`src/rtl/fft_8_frame_loader.sv`:
```
// Frame loader for the 8-point FFT: assembles a serial stream of complex
// samples into 8-sample frames in a two-bank buffer. Each finished frame is
// presented in parallel, in arrival order, with its own valid/ready handshake.
module fft_8_frame_loader #(
    parameter int N = 4
) (
    input  logic              clk,
    input  logic              rst_n,
    input  logic              s_valid,
    output logic              s_ready,
    input  logic              s_sof,
    input  logic [2**N-1:0]   s_re,
    input  logic [2**N-1:0]   s_im,
    output logic              frame_valid,
    input  logic              frame_ready,
    output logic [2**N-1:0]   out_0_r,
    output logic [2**N-1:0]   out_0_i,
    output logic [2**N-1:0]   out_1_r,
    output logic [2**N-1:0]   out_1_i,
    output logic [2**N-1:0]   out_2_r,
    output logic [2**N-1:0]   out_2_i,
    output logic [2**N-1:0]   out_3_r,
    output logic [2**N-1:0]   out_3_i,
    output logic [2**N-1:0]   out_4_r,
    output logic [2**N-1:0]   out_4_i,
    output logic [2**N-1:0]   out_5_r,
    output logic [2**N-1:0]   out_5_i,
    output logic [2**N-1:0]   out_6_r,
    output logic [2**N-1:0]   out_6_i,
    output logic [2**N-1:0]   out_7_r,
    output logic [2**N-1:0]   out_7_i,
    output logic              resync_err
);

    localparam int W = 2**N;

    // Storage is kept in flops: all eight entries of the read bank are needed
    // in parallel every cycle, so a block RAM cannot serve it.
    logic [W-1:0] r_re [2][8];
    logic [W-1:0] r_im [2][8];

    logic [1:0]   r_full;
    logic         r_wr_bank;
    logic         r_rd_bank;
    logic [2:0]   r_wr_idx;
    logic         r_resync_err;

    logic         w_accept;
    logic         w_release;
    logic         w_complete;
    logic [2:0]   w_idx;
    logic [1:0]   w_full_next;
    logic [W-1:0] w_out_r [8];
    logic [W-1:0] w_out_i [8];

    // Ready depends on state only, so the consumer's ready never reaches s_ready
    // combinationally. The write bank is only full when both banks are.
    assign s_ready     = ~r_full[r_wr_bank];
    assign w_accept    = s_valid & s_ready;
    assign frame_valid = r_full[r_rd_bank];
    assign w_release   = frame_valid & frame_ready;
    assign resync_err  = r_resync_err;

    // A start-of-frame sample always lands in entry 0, discarding any partial frame.
    assign w_idx      = s_sof ? 3'd0 : r_wr_idx;
    assign w_complete = w_accept & (w_idx == 3'd7);

    // Completion and release always refer to different banks (the write bank
    // is never full while accepting), so both updates can apply together.
    always_comb begin
        w_full_next = r_full;
        if (w_release) begin
            w_full_next[r_rd_bank] = 1'b0;
        end
        if (w_complete) begin
            w_full_next[r_wr_bank] = 1'b1;
        end
    end

    // Control state: bank occupancy, bank pointers, write index, resync pulse.
    always_ff @(posedge clk or negedge rst_n) begin
        if (!rst_n) begin
            r_full       <= 2'b00;
            r_wr_bank    <= 1'b0;
            r_rd_bank    <= 1'b0;
            r_wr_idx     <= 3'd0;
            r_resync_err <= 1'b0;
        end else begin
            r_full       <= w_full_next;
            r_resync_err <= w_accept & s_sof & (r_wr_idx != 3'd0);
            if (w_accept) begin
                r_wr_idx <= w_complete ? 3'd0 : w_idx + 3'd1;
            end
            if (w_complete) begin
                r_wr_bank <= ~r_wr_bank;
            end
            if (w_release) begin
                r_rd_bank <= ~r_rd_bank;
            end
        end
    end

    // Sample storage: write the accepted sample into the current bank/entry.
    always_ff @(posedge clk or negedge rst_n) begin
        if (!rst_n) begin
            for (int b = 0; b < 2; b++) begin
                for (int k = 0; k < 8; k++) begin
                    r_re[b][k] <= '0;
                    r_im[b][k] <= '0;
                end
            end
        end else if (w_accept) begin
            r_re[r_wr_bank][w_idx] <= s_re;
            r_im[r_wr_bank][w_idx] <= s_im;
        end
    end

    // Parallel frame view of the read bank.
    for (genvar gi = 0; gi < 8; gi++) begin : g_out
        assign w_out_r[gi] = r_re[r_rd_bank][gi];
        assign w_out_i[gi] = r_im[r_rd_bank][gi];
    end

    assign out_0_r = w_out_r[0];
    assign out_0_i = w_out_i[0];
    assign out_1_r = w_out_r[1];
    assign out_1_i = w_out_i[1];
    assign out_2_r = w_out_r[2];
    assign out_2_i = w_out_i[2];
    assign out_3_r = w_out_r[3];
    assign out_3_i = w_out_i[3];
    assign out_4_r = w_out_r[4];
    assign out_4_i = w_out_i[4];
    assign out_5_r = w_out_r[5];
    assign out_5_i = w_out_i[5];
    assign out_6_r = w_out_r[6];
    assign out_6_i = w_out_i[6];
    assign out_7_r = w_out_r[7];
    assign out_7_i = w_out_i[7];

endmodule

```
`config.mk`:
```
export PLATFORM = ihp-sg13g2
export DESIGN_NAME = fft_8_frame_loader
export DESIGN_NICKNAME = d
export VERILOG_FILES = /design/src/rtl/fft_8_frame_loader.sv
export SDC_FILE = /design/constraint.sdc
export NUM_CORES = 1
export LEC_CHECK = 0
export ABC_CLOCK_PERIOD_IN_PS = 2900
export BUFFER_PORTS_ARGS = -buffer_cell sg13g2_buf_2
export CAP_MARGIN = 20
export CORE_MARGIN = 35
export CORE_UTILIZATION = 43
export DETAILED_ROUTE_END_ITERATION = 16
export PLACE_DENSITY_LB_ADDON = 0.1
export SLEW_MARGIN = 10
export SYNTH_ARGS = -nofsm -noshare
export SYNTH_HDL_FRONTEND = slang
export SYNTH_SLANG_ARGS = --single-unit
```
`constraint.sdc`:
```
create_clock -name clk -period 2.9 [get_ports clk]
set_clock_uncertainty 0.05 [all_clocks]
set_input_delay 0.29 -clock clk [delete_from_list [all_inputs] [get_ports clk]]
set_output_delay 0.29 -clock clk [all_outputs]
set_load 0.03 [all_outputs]
```
==> results of run 1 <==
-- worst max-delay path, cell delays in order (launching register included) --
cell	delay (ns)
dfrbpq_1	0.38
buf_1	0.26
buf_1	0.22
buf_1	0.27
mux2_1	0.23
buf_2	0.12
-- stage by stage --
stage | power, uW | cell area, um2 | utilization (%)
after detailed placement | 18320 | 44760 | 46.78
after global placement | 18280 | 44760 | 46.78
after global routing | 26110 | 49160 | 51.38
after floorplan | 16220 | 42050 | -
after CTS | 25460 | 49160 | 51.38
final | 25210 | 49160 | 51.38
-- layout make-up --
| class | count | share of cell area [%] |
|---|---|---|
| Clock buffer | 97 | 8.951 |
| Inverter | 3 | 0.04429 |
| Multi-Input combinational cell | 820 | 29.46 |
| Sequential cell | 520 | 51.82 |
| Timing Repair Buffer | 572 | 9.726 |
-- sequential cells by signal (all words and copies together) (netlist names) --
name        count
r_wr_bank       1
r_full          2
r_rd_bank       1
r_wr_idx        3
r_im          256
r_re          256
resync_err      1
-- routing by layer --
layer   vias to the layer above  track usage, %
Metal5                        -               0
Metal4                        0               0
Metal3                       56           14.33
Metal2                     6317           18.31
Metal1                     6752               -
-- power breakdown --
group	internal, uW	switching (uW)
Clock	4850	2270
Sequential	12000	565
Combinational	2560	2930
-- placed cells by master (no fill, tap or decap), types with 2 or more instances in the layout --
cell type,n
buf_1,247
buf_2,321
nand3_1,3
or3_1,2
nand2b_1,4
inv_1,2
buf_8,2
nor2_1,6
nor3_1,2
nand2_1,6
or2_1,2
nor2_2,2
mux2_1,770
buf_16,97
nor2b_1,2
buf_4,2
a21oi_1,2
nor3_2,3
nand3b_1,2
a21o_1,2
and2_1,2
dfrbpq_1,520
o21ai_1,4
-- worst paths after layout --
path,from,endpoint,slack [ns],cells after the start
worst max-delay path,r_rd_bank$_DFFE_PN0P_,out_0_r[8],0.73,5
worst min-delay path,s_im[3],r_im[83]$_DFFE_PN0P_,0.11,2
worst max register to register,r_wr_idx[2]$_DFFE_PN0P_,r_re[158]$_DFFE_PN0P_,0.91,6
worst min register to register,r_re[235]$_DFFE_PN0P_,r_re[235]$_DFFE_PN0P_,0.26,1
max in group asynchronous,rst_n,r_re[183]$_DFFE_PN0P_,1.71,5
min in group asynchronous,rst_n,r_re[186]$_DFFE_PN0P_,0.32,2
-- cell families after synthesis --
family                 Yosys count  synth area share, %
and+or+nand+nor                 42                1.018
muxes                          770                33.23
buffers and inverters          173                4.980
DFF                            520                60.59
AOI/OAI and AO/OA                8               0.1899
==> qor.txt, run 1 <==
vias per cell = 6.523
Core Footprint = 95680 um2
Synth Register Bits = 520
Reg area = 25470 um2
top_reg_cell synth = dfrbpq_1
post-CTS setup repair buffer count = 0
Unique masters post-synth = 30
CP endpoint kind = primary output
Die Y = 382.7 um
area growth from synthesis to layout = 16.91%
Metal3 WL = 44.99 mm
total die area = 146500 um2
Slew @ Worst Pin = 0.7599 ns
Layout Cells excl Fill = 2012
Mapped Area = 42050 um2
largest net degree at the start of global routing = 17
Max Cap Viol = 0
Mapped Nets = 1550
Inserted Diodes = 0
critical path class = reg -> out
Top Layer Used = Metal4
status = finished with violations
TritonCTS Buffers = 82
fillers = 4988
placer congestion estimate = 0.5450
Leak Pwr = 3.291 uW
Post-CTS Resized = 0
Hold Slack = 0.1110 ns
crit start category = flip-flop
post-synth top area share = 60.59%
Cells after DPL = 1915
Longest Clk Path Bufs = 3
clock slew at reported path FFs = 0.02 ns
Routed WL = 92.53 mm
initial antenna violation count = 0
fmax = 460.0 MHz
CTS tree = done
final setup violation count = 0
final setup TNS = 0 ns
yosys warns = 1
total global routing overflow = 0
Avg WL per Cell = 45.99 um
Final nets = 2036
Row Count = 81
Final Max Slew Viols = 0
vias = 13125
PwrDens = 512.9 nW/um2
Starting Density = 43.95%
number of global-route vias before repair = 15312
commonest cells in the netlist = 770 x mux2_1, 520 x dfrbpq_1, 73 x buf_1
TritonRoute pass-1 iters = 4
initial DRC count = 496
worst setup margin = 0.7262 ns
worst vdd ir = 0.007387 V
cell taking the most area after synthesis = dfrbpq_1
clk sink count = 520
first-pass GRT wire length = 132.6 mm
Hold Violations, Final = 0
Clock Latency Late Sink = 0.34 ns
drt drc = 0
wire length on Metal2 = 47.23 mm
HPWL Detailed = 71.18 mm
RSZ-0062 raised after global routing = no
Worst EP arrival = 1.83 ns
fraction of layout cells with a size suffix above 1 = 21.42%
crit share post-route = 74.96%
die width = 382.7 um
Port Buffers = 295
IO Count = 296
top-count cell post-synth = mux2_1
top cells by area, synth = dfrbpq_1 61%, mux2_1 33%, buf_8 1.4%
multi-input combinational cell area = 14480 um2
Crit Path Max Fanout = 8
pre-CTS setup slack = 0.7702 ns
slew margin rel. = 69.69%
Clock H-tree levels = 4
Seq/Total Area, Yosys = 60.59%
min cycle time layout = 2.174 ns
Post-Synthesis Cells = 1513
mean post-synth cell area = 27.79 um2
tapcell count = 0
antenna violation net count after detailed routing = 0
GRT Util Overall = 8.080%
clk root buf = buf_16
failing checks = fanout limit
Hold Crit Class = in -> reg
max-fanout violation count = 1
hold_buf cts = 0
Metal4 wire length = 306 um
worst path required time = 2.56 ns
No activity file was read; power rests on OpenSTA's default activity.
==> run 2, diff against run 1 <==
ABC_CLOCK_PERIOD_IN_PS = 2200   (was 2900)
clock period = 2.2 ns   (was 2.9 ns; I/O delays follow)
==> qor.txt, run 2 (synthesized netlist as in run 1, its figures left out) <==
critical path class = reg -> out
die width = 382.7 um (unchanged)
max-fanout violation count = 1 (unchanged)
first-pass GRT wire length = 132.1 mm (-0.36%)
Inserted Diodes = 0 (unchanged)
largest net degree at the start of global routing = 17 (unchanged)
GRT Util Overall = 8.069% (-0.011 points)
Max Cap Viol = 0 (unchanged)
hold_buf cts = 16 (+16)
most common cell after layout, fill and taps aside = mux2_1
TritonCTS Buffers = 82 (unchanged)
Leak Pwr = 3.276 uW (-0.45%)
Worst path most repeated cell = buf_1
slew margin rel. = 80.16% (+10 points)
CP bufs+invs = 4 (unchanged)
max incr delay on CP = 0.35 ns (-0.03 ns)
delay-heaviest family, CP = buffers and inverters
clk sink count = 520 (unchanged)
final setup violation count = 0 (unchanged)
PwrDens = 667.2 nW/um2 (+30%)
crit share post-route = 88.02%
antenna violation net count after detailed routing = 0 (unchanged)
Logic pwr share = 21.8% (about the same)
total global routing overflow = 0 (unchanged)
fraction of layout cells with a size suffix above 1 = 22.26% (+0.84 points)
CP endpoint kind = primary output
total power = 33250 uW (+32%)
fmax = 516.4 MHz
Clock H-tree levels = 4 (unchanged)
initial antenna violation count = 0 (unchanged)
register share of total power = 49.9% (about the same)
fin area = 49830 um2 (+1.4%)
IO Count = 296 (unchanged)
end-of-flow core utilization = 52.09% (+0.71 points)
min cycle time layout = 1.936 ns
RSZ-0062 raised after global routing = no
crit-path cells = buf_8 -> buf_1 -> buf_1 -> mux2_1 -> buf_2
clk root buf = buf_16
worst path required time = 1.93 ns (-0.63 ns)
Crit Path Max Fanout = 8 (unchanged)
status = finished with violations
Longest Clk Path Bufs = 3 (unchanged)
Worst EP arrival = 1.67 ns (-0.16 ns)
Final Max Slew Viols = 0 (unchanged)
area growth from synthesis to layout = 18.52%
clock share of power = 28.2% (about the same)
tapcell count = 0 (unchanged)
DP Area = 45040 um2 (+0.64%)
HPWL Detailed = 70.67 mm (-0.70%)
Top Registers = r_im: 256 flops, r_re: 256 flops, r_wr_idx: 3 flops
Hold Violations, Final = 0 (unchanged)
Die Y = 382.7 um (unchanged)
vias = 13313 (+1.4%)
wire length on Metal2 = 46.78 mm (-0.96%)
initial DRC count = 479 (-3.4%)
Metal4 wire length = 855 um (+180%)
pre-CTS setup slack = 0.3835 ns (-0.3867 ns)
Final nets = 2077 (+2.0%)
total die area = 146500 um2 (unchanged)
Routed WL = 92.61 mm (about the same)
placer congestion estimate = 0.5465 (+0.28%)
clock slew at reported path FFs = 0.02 ns (about the same)
Core Footprint = 95680 um2 (unchanged)
Post-CTS Resized = 0 (unchanged)
drt drc = 0 (unchanged)
Avg WL per Cell = 45.11 um (-1.9%)
P_int = 25680 uW (+32%)
Slew @ Worst Pin = 0.4974 ns (-0.2624 ns)
Hold Crit Class = in -> reg
CTS tree = done
Row Count = 81 (unchanged)
vias per cell = 6.485 (-0.59%)
crit start category = flip-flop
TritonRoute pass-1 iters = 4 (unchanged)
worst setup margin = 0.2636 ns (-0.4626 ns)
Starting Density = 43.95% (unchanged)
worst vdd ir = 0.007300 V (-1.2%)
final setup TNS = 0 ns (unchanged)
Metal3 WL = 44.98 mm (about the same)
Port Buffers = 295 (unchanged)
sw frac = 22.75% (-0.13 points)
fillers = 4911 (-1.5%)
number of global-route vias before repair = 15412 (+0.65%)
post-CTS setup repair buffer count = 0 (unchanged)
most frequent cells in the layout = 770 x mux2_1, 520 x dfrbpq_1, 331 x buf_2, 238 x buf_1, 97 x buf_16
Clock Latency Late Sink = 0.33 ns (about the same)
NetSw = 7563 uW (+31%)
Top Layer Used = Metal4
Crit-path slowest cell = dfrbpq_1
failing checks = fanout limit
## run 2: cell count changes in the layout (fill, tap and decap cells not counted), sizes merged
cell / before / now
buf: 669 / 686
dlygate4sd3: 0 / 24
## run 2: worst paths after layout
path,startpoint,end,slack [ns],depth (start not counted)
hold / removal,frame_ready,r_rd_bank$_DFFE_PN0P_,0.06,3
hold reg to reg,r_re[234]$_DFFE_PN0P_,r_re[234]$_DFFE_PN0P_,0.26,1
setup reg to reg,r_wr_bank$_DFFE_PN0P_,r_re[121]$_DFFE_PN0P_,0.43,5
setup / recovery,r_rd_bank$_DFFE_PN0P_,out_2_r[7],0.26,5
max in group asynchronous,rst_n,r_im[206]$_DFFE_PN0P_,1.14,5
min in group asynchronous,rst_n,r_im[13]$_DFFE_PN0P_,0.32,2
## run 2: worst register-to-register path, stage by stage, from the launching register on
cell      delay [ns]
dfrbpq_1        0.25
nand3b_1        0.32
nor2_1          0.33
buf_4           0.25
buf_1           0.24
mux2_1          0.21
## run 2: stage by stage
step           hold WS, ns  std cells
6_report           0.06103       2053
5_1_grt         0.00009096       2053
4_1_cts           0.002157       2045
3_5_place_dp        0.2591       1932
3_3_place_gp        0.2577       1932
2_1_floorplan       0.2486       1513
## run 2: final cells by class
class | count | area, um2 | share of cell area [%]
clock buffers | 97 | 4400 | 8.829
multi-input cells | 820 | 14480 | 29.06
flip-flops and latches | 520 | 25470 | 51.12
inverters | 3 | 21.77 | 0.04369
repair buffers | 613 | 5458 | 10.95
## run 2: power by group through the flow
stage	Sequential (uW)	Combinational [uW]	Clock, uW
finish	16600	7260	9390
detailed placement	16700	7450	0
global route	16800	7860	9790
CTS	16600	7490	9450
floorplan	16400	4960	0
global placement	16700	7430	0
## run 2: routing by layer
metal   track usage, %  vias up
Metal5               0        -
Metal4         0.06466        0
Metal2           18.14     6394
Metal3           14.38       72
Metal1               -     6847
